===== config.mk =====
export PLATFORM = ihp-sg13g2
export DESIGN_NAME = cmd_decoder
export DESIGN_NICKNAME = d
export VERILOG_FILES = /design/src/rtl/cmd_decoder_pkg.sv /design/src/rtl/cmd_decoder_cfg_regfile.sv /design/src/rtl/cmd_decoder.sv
export SDC_FILE = /design/constraint.sdc
export NUM_CORES = 1
export LEC_CHECK = 0
export BUFFER_PORTS_ARGS = -buffer_cell sg13g2_buf_2
export CORE_MARGIN = 22
export CORE_UTILIZATION = 51
export DETAILED_ROUTE_END_ITERATION = 8
export PLACE_DENSITY_LB_ADDON = 0.12
export SLEW_MARGIN = 30
export SYNTH_ARGS = -nofsm -noshare
export SYNTH_HDL_FRONTEND = slang
export SYNTH_SLANG_ARGS = --single-unit

===== constraint.sdc =====
create_clock -name clk -period 1.45 [get_ports clk]
set_clock_uncertainty 0.2 [all_clocks]
set_input_delay 0.2175 -clock clk [delete_from_list [all_inputs] [get_ports clk]]
set_output_delay 0.2175 -clock clk [all_outputs]
set_load 0.03 [all_outputs]

===== src/rtl/cmd_decoder_pkg.sv =====
// rtl/cmd_decoder_pkg.sv - shared state encoding, response codes and header layout
package cmd_decoder_pkg;

  typedef enum logic [1:0] {
    ST_IDLE    = 2'd0,
    ST_RX_DATA = 2'd1,
    ST_COMMIT  = 2'd2,
    ST_TX      = 2'd3
  } state_e;

  localparam logic [7:0] RESP_ACK = 8'hA5;
  localparam logic [7:0] RESP_NAK = 8'hEE;

  localparam int HDR_WR_BIT   = 7;
  localparam int HDR_ADDR_LSB = 0;
  localparam int HDR_ADDR_W   = 4;

  function automatic logic [HDR_ADDR_W-1:0] hdr_addr(input logic [7:0] hdr);
    return hdr[HDR_ADDR_LSB +: HDR_ADDR_W];
  endfunction

endpackage


===== src/rtl/cmd_decoder_cfg_regfile.sv =====
// rtl/cmd_decoder_cfg_regfile.sv - configuration register bank with one write port and flat read bus
module cfg_regfile
  import cmd_decoder_pkg::*;
#(
  parameter int NUM_REGS = 8,
  parameter int W        = 32
) (
  input  logic                  clk,
  input  logic                  rst,
  input  logic                  we,
  input  logic [HDR_ADDR_W-1:0] waddr,
  input  logic [W-1:0]          wdata,
  output logic [NUM_REGS*W-1:0] regs
);

  logic [NUM_REGS*W-1:0] regs_d, regs_q;

  // Replace only the addressed slot; every other register holds.
  always_comb begin
    regs_d = regs_q;
    for (int i = 0; i < NUM_REGS; i++) begin
      if (we && (waddr == HDR_ADDR_W'(i))) begin
        regs_d[i*W +: W] = wdata;
      end
    end
  end

  // Register storage, cleared by reset.
  always_ff @(posedge clk or negedge rst) begin
    if (!rst) begin
      regs_q <= '0;
    end else begin
      regs_q <= regs_d;
    end
  end

  assign regs = regs_q;

endmodule


===== src/rtl/cmd_decoder.sv =====
// rtl/cmd_decoder.sv - byte-stream packet parser, response shifter and timeout for config registers
module cmd_decoder
  import cmd_decoder_pkg::*;
#(
  parameter int NUM_REGS   = 8,
  parameter int DATA_BYTES = 4,
  parameter int TIMEOUT    = 1024
) (
  input  logic                             clk,
  input  logic                             rst,
  input  logic                             rx,
  input  logic [7:0]                       data_rx,
  output logic                             tx_req,
  output logic [7:0]                       tx_data,
  input  logic                             tx_ack,
  output logic [NUM_REGS*8*DATA_BYTES-1:0] cfg_regs,
  output logic                             cfg_wr,
  output logic [3:0]                       cfg_addr,
  output logic [7:0]                       err_count
);

  localparam int W  = 8 * DATA_BYTES;
  localparam int CW = $clog2(DATA_BYTES + 1);
  localparam int TW = $clog2(TIMEOUT);

  state_e          state_d, state_q;
  logic [3:0]      addr_d, addr_q;
  logic [CW-1:0]   cnt_d, cnt_q;
  logic [W-1:0]    shift_d, shift_q;
  logic [TW-1:0]   timer_d, timer_q;
  logic [W-1:0]    resp_d, resp_q;
  logic [CW-1:0]   rem_d, rem_q;
  logic            tx_req_d, tx_req_q;
  logic [7:0]      tx_data_d, tx_data_q;
  logic            cfg_wr_d, cfg_wr_q;
  logic [3:0]      cfg_addr_d, cfg_addr_q;
  logic [7:0]      err_d, err_q;
  logic            err_hit;
  logic            rf_we;
  logic [W-1:0]    rd_data;

  function automatic logic addr_ok(input logic [3:0] a);
    return int'(a) < NUM_REGS;
  endfunction

  cfg_regfile #(
    .NUM_REGS (NUM_REGS),
    .W        (W)
  ) u_regfile (
    .clk   (clk),
    .rst   (rst),
    .we    (rf_we),
    .waddr (addr_q),
    .wdata (shift_q),
    .regs  (cfg_regs)
  );

  // Read-port mux addressed straight from the incoming header byte.
  always_comb begin
    rd_data = '0;
    for (int i = 0; i < NUM_REGS; i++) begin
      if (hdr_addr(data_rx) == 4'(i)) begin
        rd_data = cfg_regs[i*W +: W];
      end
    end
  end

  // Next-state logic: packet parsing, commit, response shifting and error counting.
  always_comb begin
    state_d    = state_q;
    addr_d     = addr_q;
    cnt_d      = cnt_q;
    shift_d    = shift_q;
    timer_d    = timer_q;
    resp_d     = resp_q;
    rem_d      = rem_q;
    tx_req_d   = tx_req_q;
    tx_data_d  = tx_data_q;
    cfg_wr_d   = 1'b0;
    cfg_addr_d = cfg_addr_q;
    err_d      = err_q;
    err_hit    = 1'b0;
    rf_we      = 1'b0;
    case (state_q)
      ST_IDLE: begin
        if (rx) begin
          addr_d = hdr_addr(data_rx);
          if (data_rx[HDR_WR_BIT]) begin
            state_d = ST_RX_DATA;
            cnt_d   = '0;
            timer_d = '0;
          end else begin
            state_d  = ST_TX;
            tx_req_d = 1'b1;
            resp_d   = rd_data;
            if (addr_ok(hdr_addr(data_rx))) begin
              tx_data_d = data_rx;
              rem_d     = CW'(DATA_BYTES);
            end else begin
              tx_data_d = RESP_NAK;
              rem_d     = '0;
              err_hit   = 1'b1;
            end
          end
        end
      end
      ST_RX_DATA: begin
        if (rx) begin
          shift_d = W'({shift_q, data_rx});
          cnt_d   = cnt_q + CW'(1);
          timer_d = '0;
          if (cnt_q == CW'(DATA_BYTES - 1)) begin
            state_d = ST_COMMIT;
          end
        end else if (timer_q == TW'(TIMEOUT - 1)) begin
          err_hit = 1'b1;
          state_d = ST_IDLE;
        end else begin
          timer_d = timer_q + TW'(1);
        end
      end
      ST_COMMIT: begin
        err_hit  = rx;
        tx_req_d = 1'b1;
        rem_d    = '0;
        state_d  = ST_TX;
        if (addr_ok(addr_q)) begin
          rf_we      = 1'b1;
          cfg_wr_d   = 1'b1;
          cfg_addr_d = addr_q;
          tx_data_d  = RESP_ACK;
        end else begin
          tx_data_d = RESP_NAK;
          err_hit   = 1'b1;
        end
      end
      ST_TX: begin
        err_hit = rx;
        if (tx_ack) begin
          if (rem_q != '0) begin
            tx_data_d = resp_q[W-1 -: 8];
            resp_d    = resp_q << 8;
            rem_d     = rem_q - CW'(1);
          end else begin
            tx_req_d = 1'b0;
            state_d  = ST_IDLE;
          end
        end
      end
      default: state_d = ST_IDLE;
    endcase
    if (err_hit && (err_q != 8'hFF)) begin
      err_d = err_q + 8'd1;
    end
  end

  // State and registered outputs; reset abandons any packet in flight.
  always_ff @(posedge clk or negedge rst) begin
    if (!rst) begin
      state_q    <= ST_IDLE;
      addr_q     <= '0;
      cnt_q      <= '0;
      shift_q    <= '0;
      timer_q    <= '0;
      resp_q     <= '0;
      rem_q      <= '0;
      tx_req_q   <= 1'b0;
      tx_data_q  <= 8'h00;
      cfg_wr_q   <= 1'b0;
      cfg_addr_q <= '0;
      err_q      <= 8'h00;
    end else begin
      state_q    <= state_d;
      addr_q     <= addr_d;
      cnt_q      <= cnt_d;
      shift_q    <= shift_d;
      timer_q    <= timer_d;
      resp_q     <= resp_d;
      rem_q      <= rem_d;
      tx_req_q   <= tx_req_d;
      tx_data_q  <= tx_data_d;
      cfg_wr_q   <= cfg_wr_d;
      cfg_addr_q <= cfg_addr_d;
      err_q      <= err_d;
    end
  end

  assign tx_req    = tx_req_q;
  assign tx_data   = tx_data_q;
  assign cfg_wr    = cfg_wr_q;
  assign cfg_addr  = cfg_addr_q;
  assign err_count = err_q;

endmodule


==> results of run 1 <==
==> what timing repair did <==
| action | 4_1_cts | 5_1_grt |
|---|---|---|
| hold buffers | 6 | 0 |
| setup buffers | 6 | 20 |
| hold endpoints to repair | 12 | 0 |
| gates resized for setup | 5 | 74 |
| setup endpoints to repair | 215 | 260 |
| pin swaps | 5 | 13 |
==> worst max-delay path: cells and delay by family (launching register included) <==
family | cells | cell delay (ns)
buffers and inverters | 4 | 0.31
multiplexers | 1 | 0.13
flip-flops | 1 | 0.21
AND/OR/NAND/NOR | 3 | 0.50
==> worst paths after layout <==
| path | startpoint | to | slack, ns | cells after the start |
|---|---|---|---|---|
| setup / recovery | state_q[1]$_DFFE_PN0P_ | u_regfile.regs[68]$_DFFE_PN0P_ | -0.007 | 8 |
| hold / removal | data_rx[7] | shift_q[7]$_DFFE_PN0P_ | 0.02 | 3 |
| setup reg to reg | state_q[1]$_DFFE_PN0P_ | u_regfile.regs[68]$_DFFE_PN0P_ | -0.007 | 8 |
| hold reg to reg | cfg_addr[3]$_DFFE_PN0P_ | cfg_addr[3]$_DFFE_PN0P_ | 0.08 | 1 |
| max in group asynchronous | rst | u_regfile.regs[77]$_DFFE_PN0P_ | 0.18 | 5 |
| min in group asynchronous | rst | u_regfile.regs[3]$_DFFE_PN0P_ | 0.36 | 2 |
==> flip-flops by register name (all words and copies together) (netlist names) <==
name,flops
cfg_wr,1
rem_q,3
tx_data,8
state_q,2
cnt_q,3
u_regfile.regs,256
shift_q,32
err_count,8
addr_q,4
cfg_addr,4
timer_q,10
tx_req,1
resp_q,32
==> layer usage <==
layer	part of all wire (%)	global-route usage, %
Metal4	3.1	0.179
Metal5	0	0
Metal2	51	30.1
Metal3	46	20.5
==> Yosys cell counts, drive strengths merged (5+ instances only) <==
master | number | area (µm²)
nand4 | 11 | 120
buf | 136 | 1560
a22oi | 66 | 716
o21ai | 82 | 744
mux2 | 335 | 6080
a21oi | 47 | 432
a21o | 7 | 88.9
nor4 | 9 | 109
mux4 | 8 | 305
nor3 | 20 | 203
nand2b | 24 | 218
nand3 | 41 | 372
and2 | 24 | 218
nand3b | 5 | 63.5
nor2b | 14 | 138
inv | 23 | 143
and4 | 9 | 131
dfrbpq | 364 | 17800
nand2 | 68 | 497
a221oi | 12 | 174
nor2 | 59 | 439
==> through the flow <==
step / hold WS [ns] / cell area (µm²)
6_report: 0.0235 / 39400
5_1_grt: 0.0163 / 39400
4_1_cts: 0.0119 / 38700
3_5_place_dp: 0.0757 / 36100
3_3_place_gp: 0.0680 / 36100
2_1_floorplan: 0.0604 / 30800
==> report_power, final <==
part           switching [mW]  internal, mW  total, mW
clock network            2.91          5.25       8.15
registers                2.17          18.6       20.7
logic                    6.59          5.12       11.7
==> kinds of logic after synthesis <==
logic type	count (synthesis)
flip-flops	364
multiplexers	343
AND/OR/NAND/NOR	292
AO/OA/AOI/OAI	214
buffers and inverters	159
XOR/XNOR	6
==> final cells by class <==
cell class / instances / area [µm²] / share of cell area [%]
Clock inverter: 1 / 10.9 / 0.0276
Clock buffer: 57 / 2390 / 6.06
Inverter: 23 / 145 / 0.368
Multi-Input combinational cell: 855 / 11300 / 28.7
Timing Repair Buffer: 648 / 7740 / 19.6
Sequential cell: 364 / 17800 / 45.2
==> run metrics, run 1 <==
Syn Inst Count 1378; Max Freq 686 MHz; placed insts 1859; initial antenna violation count 0; GP Congestion 0.567; DRC violations left 0; ys flop type dfrbpq_1; Metal3 WL post-DR 37900 µm; Max Cap Violations 0; Max Root-Sink Buffers 3; H-tree depth 3; Final TNS setup -0.0157 ns; main combinational cell family by area after synthesis multiplexers; worst-path cell chain inv_8 > or3_2 > inv_4 > nand2_2 > or3_1 > buf_4 > buf_4 > mux2_1; dpl hpwl 64700 µm; commonest cells after routing, fill and taps aside dfrbpq_1, buf_2, mux2_1; I/O Buffers 289; post-layout net count 1959; Syn Nets 1390; Via Count 13000; Die H 290 µm; Critical Path AT 1.46 ns; critical path class reg -> reg; Worst-Skew Late Latency 0.33 ns; DR WL Metal4 2520 µm; Finished Layout Cells 1948; xor and xnor area share after synthesis 0.283%; status complete, but fails checks; HP Class in -> reg; simple-gate share of the synthesized area 8.45%; GRT Overall Usage 12.5%; final setup vio count 4; VDD IR-drop max 15.7 mV; relative slew slack 86.7%; WL Metal2 41800 µm; Yosys Warn Count 1; mux cell area share after synthesis 20.8%; chip width 290 µm; DRT iter0 DRCs 706; CP Capture Type register; Clock transition at path regs 0.03 ns; RSZ-0062 raised after global routing true; Mapped Area 0.0308 mm²; drt pass-1 iters 4; # IOs 290; fillers 2679; Post-Syn Area per Cell 22.3 µm²; first-pass GRT wire length 117000 µm; Critical Path RT 1.45 ns; vias per cell 6.66; Core Region 0.0593 mm²; ANT nets after route 0; final worst slack -0.00711 ns; Fin. Hold Viols 0; CP max stage delay 0.21 ns; PD cells 1030 mW/mm²; DR WL/cell 42.2 µm; critical path's slowest cell dfrbpq_2; commonest non-fill, non-tap cell in the layout dfrbpq_1; Sink Count 364; Finished Core Util 66.5%; Initial Utilization 51.8%; Yosys reg bits 364; Leakage 1600 nW; min cycle time layout 1.46 ns; Routed WL 82200 µm; share of cells above drive strength 1 30.1%; full die area 0.0839 mm²; row count 64; pre-CTS setup slack -0.173 ns; Top cell by count, worst path buf_4; sequential fraction of the synthesis area 58.0%; Compound-Gate Fraction of Synth Area 7.01%; violated checks negative setup slack; Final period util 100%; n_diodes 0; max-slew violation count 0; pins over their fanout limit 0; Num CTS Buffers 55; worst-path maximum fanout 5; GRT Residual Overflow 0; startpoint class of the critical path register; total power 40.6 mW; Tap Count 0; largest net degree at the start of global routing 9; CTS Root Buffer Type buf_8; vias in the first global route 13600; clock tree from TritonCTS done; Slew @ Worst Pin 0.334 ns; Area growth, synth to finish 28.2%; number of distinct library cells after synthesis 37
No activity file was read; power rests on OpenSTA's default activity.
==> run 2, diff against run 1 <==
CORE_ASPECT_RATIO = 0.6   (was not set)
CORE_UTILIZATION = 57   (was 51)
clock period = 1.4 ns   (was 1.45 ns; I/O delays follow)
==> run 2 against run 1 <==
Compared with the run above: the run still ends with negative setup slack unresolved; via count up 2.4%; total power up 5.7%; combinational power up 6%; worst setup slack worse by 0.11 ns; first-iteration DRC count up 0.42%; core utilization up 8.2 points; hold slack better by 0.047 ns; register-to-register slack worse by 0.11 ns; routed wire length up 1.4%; clock-buffer cell count unchanged; sequential share of layout area down 0.37 points.
==> run metrics, run 2 (same netlist as run 1, synthesis figures left out) <==
status complete, but fails checks; violated checks negative setup slack; number of flip-flops under the largest register name 256; Max Cap Violations 0; Final TNS setup -8.47 ns; min cycle time layout 1.52 ns; dpl hpwl 66200 µm; vias per cell 6.74; Area growth, synth to finish 29.2%; Die H 224 µm; Sink Count 364; critical path class reg -> reg; share of cells above drive strength 1 28.9%; I/O Buffers 289; CTS Root Buffer Type buf_16; Core Region 0.0532 mm²; drt pass-1 iters 4; Worst-Skew Late Latency 0.28 ns; post-layout net count 1984; H-tree depth 3; n_diodes 0; Max Freq 660 MHz; Leakage 1230 nW; pre-CTS setup slack -0.203 ns; CP Capture Type register; first-pass GRT wire length 118000 µm; Crit path max-delay family buffers and inverters; chip width 344 µm; WP buf/inv 4; Clock transition at path regs 0.03 ns; # IOs 290; vias in the first global route 13800; startpoint class of the critical path register; fillers 2085; ANT nets after route 0; Routed WL 83400 µm; flip-flop and latch area 0.0178 mm²; relative slew slack 88.2%; Max Root-Sink Buffers 3; Final period util 108%; max-slew violation count 0; final setup vio count 245; worst-path maximum fanout 8; Fin. Hold Viols 0; initial antenna violation count 0; Slew @ Worst Pin 0.295 ns; critical path's slowest cell dfrbpq_2; GRT Overall Usage 13.6%; GRT Residual Overflow 0; row count 47; Num CTS Buffers 55; commonest cells after routing, fill and taps aside dfrbpq_1, buf_2, mux2_1; area of the multi-input gates 0.0113 mm²; PD cells 1080 mW/mm²; clock tree from TritonCTS done; CP max stage delay 0.22 ns; Critical Path RT 1.35 ns; RSZ-0062 raised after global routing true; worst-path cell chain inv_8 > or3_2 > buf_1 > nor4_2 > buf_8 > buf_16 > mux2_1; DR WL/cell 42.2 µm; GP Congestion 0.566; HP Class in -> reg; Initial Utilization 57.8%; full die area 0.0770 mm²; DRC violations left 0; pins over their fanout limit 0; largest net degree at the start of global routing 9; commonest non-fill, non-tap cell in the layout dfrbpq_1; Via Count 13300; DRT iter0 DRCs 709; VDD IR-drop max 21.4 mV; final worst slack -0.115 ns; Tap Count 0; Critical Path AT 1.47 ns
run 2: worst reg2reg max path, delay by kind of cell, from the launching register on:
kind                   cells  stage delay (ns)
and+or+nand+nor            2             0.37
DFF                        1             0.22
muxes                      1             0.17
buffers and inverters      4             0.44
run 2: path summary, 6_finish.rpt:
check,from,endpoint,slack (ns),cells past startpoint
worst max-delay path,state_q[1]$_DFFE_PN0P_,u_regfile.regs[28]$_DFFE_PN0P_,-0.12,7
max in group asynchronous,rst,u_regfile.regs[117]$_DFFE_PN0P_,0.46,4
worst min register to register,cfg_addr[3]$_DFFE_PN0P_,cfg_addr[3]$_DFFE_PN0P_,0.07,1
worst max register to register,state_q[1]$_DFFE_PN0P_,u_regfile.regs[28]$_DFFE_PN0P_,-0.12,7
worst min-delay path,data_rx[5],shift_q[5]$_DFFE_PN0P_,0.07,3
min in group asynchronous,rst,u_regfile.regs[170]$_DFFE_PN0P_,0.13,2
run 2: per-stage QoR:
step | cell area [µm²] | std cells | power [mW] | util, % | hold slack [ns]
3_5_place_dp | 36000 | 1880 | 33.5 | 67.7 | 0.0687
2_1_floorplan | 30800 | 1378 | 27.9 | - | 0.0604
3_3_place_gp | 36000 | 1880 | 33.3 | 67.7 | 0.0661
5_1_grt | 39800 | 1973 | 44.3 | 74.7 | 0.0410
6_report | 39800 | 1973 | 42.9 | 74.7 | 0.0709
4_1_cts | 39100 | 1954 | 42.5 | 73.6 | 0.00886
run 2: power breakdown:
part	switching, mW	internal [mW]	total, mW
clock network	3.08	5.93	9.01
registers	2.34	19.2	21.6
logic	6.97	5.38	12.4
total	12.4	30.5	42.9
run 2: final cells by class:
class	count	share of cell area (%)
inverter	23	0.361
clock inverter	1	0.0274
timing repair buffer	673	19.9
clock buffer	57	6.50
sequential	364	44.9
multi-input combinational	855	28.4
run 2: layer usage:
layer	global-route usage, %	vias to the layer above	wire length [µm]
Metal5	0	-	214
Metal4	0.0329	22	2240
Metal1	-	6417	-
Metal3	24.6	405	41200
Metal2	30.1	6446	39800
run 2: what timing repair did:
item | 4_1_cts | 5_1_grt
pin swaps | 7 | 16
endpoints found under the setup margin | 307 | 317
resized for setup | 42 | 57
hold endpoints to repair | 6 | 0
hold buffers | 5 | 0
setup buffers | 11 | 20
==> run 3, diff against run 2 <==
CORE_UTILIZATION = 51   (was 57)
clock period = 1.3 ns   (was 1.4 ns; I/O delays follow)
==> run 3 against run 2 <==
Compared with the run above: the run still ends with negative setup slack unresolved; sequential cell count unchanged; clock-buffer cell count is the same; first-iteration DRC count up 5.9%; sequential power up 7%; combinational power increased by 15%; core utilization decreased by 6.0 points; routed wire length grew 3.5%; die area increased by 9.8%; critical path type unchanged; largest cell class unchanged; largest power group unchanged; highest routed layer unchanged.
==> run metrics, run 3 (same netlist as run 1, synthesis figures left out) <==
crit path launch state_q[1]$_DFFE_PN0P_; Slew @ Worst Pin 0.276 ns; worst-path cell chain buf_4 > buf_8 > nor2b_2 > and2_1 > a221oi_1 > buf_4 > nand3b_1 > xnor2_1; dpl hpwl 67700 µm; # IOs 290; critical path class reg -> reg; total power 47.2 mW; Initial Utilization 51.4%; number of flip-flops under the largest register name 256; commonest cells after routing, fill and taps aside dfrbpq_1, buf_2, mux2_1; VDD IR-drop max 20.7 mV; Area growth, synth to finish 33.8%; n_diodes 0; initial antenna violation count 0; Critical Path AT 1.43 ns; min cycle time layout 1.49 ns; vias per cell 6.60; RSZ-0062 raised after global routing true; hold path start rx; GRT Overall Usage 13.0%; Critical Path RT 1.25 ns; CP max stage delay 0.22 ns; CTS Root Buffer Type buf_16; CP Capture Type register; Final TNS setup -32.08 ns; row count 50; full die area 0.0846 mm²; violated checks negative setup slack; fillers 2617; max-slew violation count 0; Top cell by count, worst path buf_4; placed insts 1919; Max Freq 672 MHz; critical path's slowest cell dfrbpq_2; worst-path maximum fanout 8; Tap Count 0; commonest non-fill, non-tap cell in the layout dfrbpq_1; first-pass GRT wire length 123000 µm; largest net degree at the start of global routing 9; GP Congestion 0.564; DRC violations left 0; final setup vio count 312; DRT iter0 DRCs 751; Die H 234 µm; ANT nets after route 0; DR WL/cell 42.6 µm; final worst slack -0.188 ns; pins over their fanout limit 0; Clock transition at path regs 0.02 ns; Worst-Skew Late Latency 0.29 ns; Finished Layout Cells 2025; r2r startpoint state_q[1]$_DFFE_PN0P_; Leakage 1570 nW; Max Cap Violations 0; share of cells above drive strength 1 32.0%; vias in the first global route 14300; Fin. Hold Viols 0; I/O Buffers 289; relative slew slack 89.0%; Finished Core Util 68.7%; HP Class in -> reg; clock tree from TritonCTS done; PD cells 1150 mW/mm²; Via Count 13400; Final period util 114%; H-tree depth 3; post-layout net count 2036; Routed WL 86300 µm; Sink Count 364; Max Root-Sink Buffers 3; chip width 361 µm; drt pass-1 iters 6; GRT Residual Overflow 0; Num CTS Buffers 55; Core Region 0.0599 mm²; startpoint class of the critical path register; status complete, but fails checks
[run 3: changes by cell type in the layout (fill, tap and decap cells not counted), sizes merged]
cell         delta
buf            +53
dlygate4sd3     -1
[run 3: final timing paths]
path | to | depth (start not counted) | slack [ns]
min in group asynchronous | u_regfile.regs[103]$_DFFE_PN0P_ | 3 | 0.08
worst max-delay path | err_count[5]$_DFFE_PN0P_ | 8 | -0.19
worst max register to register | err_count[5]$_DFFE_PN0P_ | 8 | -0.19
max in group asynchronous | u_regfile.regs[141]$_DFFE_PN0P_ | 5 | 0.30
worst min register to register | cfg_addr[3]$_DFFE_PN0P_ | 1 | 0.08
worst min-delay path | state_q[1]$_DFFE_PN0P_ | 4 | 0.06
[run 3: per-layer routing]
layer	wire length (µm)	vias up	part of all wire, %	track usage [%]
Metal5	219	-	0.25	0.112
Metal4	1830	13	2.1	0.0814
Metal3	42600	315	49	23.5
Metal2	41700	6506	48	28.9
Metal1	-	6523	-	-
[run 3: worst max-delay path: cells and delay by family (launching register included)]
family                 cells  cell delay [ns]
buffers and inverters      3             0.40
AO/OA/AOI/OAI              1             0.21
AND/OR/NAND/NOR            3             0.21
XOR/XNOR                   1             0.10
flip-flops                 1             0.22
[run 3: report_power, final]
part           internal (mW)  switching [mW]
clock                   6.38            3.40
sequential              20.7            2.50
combinational           6.50            7.68
[run 3: final cells by class]
type / instances / area (µm²) / share of cell area [%]
clock inverters: 1 / 10.9 / 0.0265
clock buffers: 57 / 2590 / 6.28
multi-input cells: 855 / 11400 / 27.7
flip-flops and latches: 364 / 17800 / 43.3
inverters: 23 / 143 / 0.348
repair buffers: 725 / 9160 / 22.2
[run 3: what timing repair did]
item / CTS / global route
pin swaps: 12 / 26
hold endpoints to repair: 5 / 0
resized for setup: 77 / 76
hold buffers: 4 / 0
setup buffers: 31 / 22
setup endpoints to repair: 354 / 355
[run 3: metrics by stage]
stage	instance area, µm²	setup WS, ns	hold slack [ns]
4_1_cts	40600	-0.172	0.0315
6_report	41100	-0.188	0.0646
3_3_place_gp	36800	-0.273	0.0666
2_1_floorplan	30900	-0.165	0.0604
5_1_grt	41100	-0.257	0.0440
3_5_place_dp	36800	-0.300	0.0700
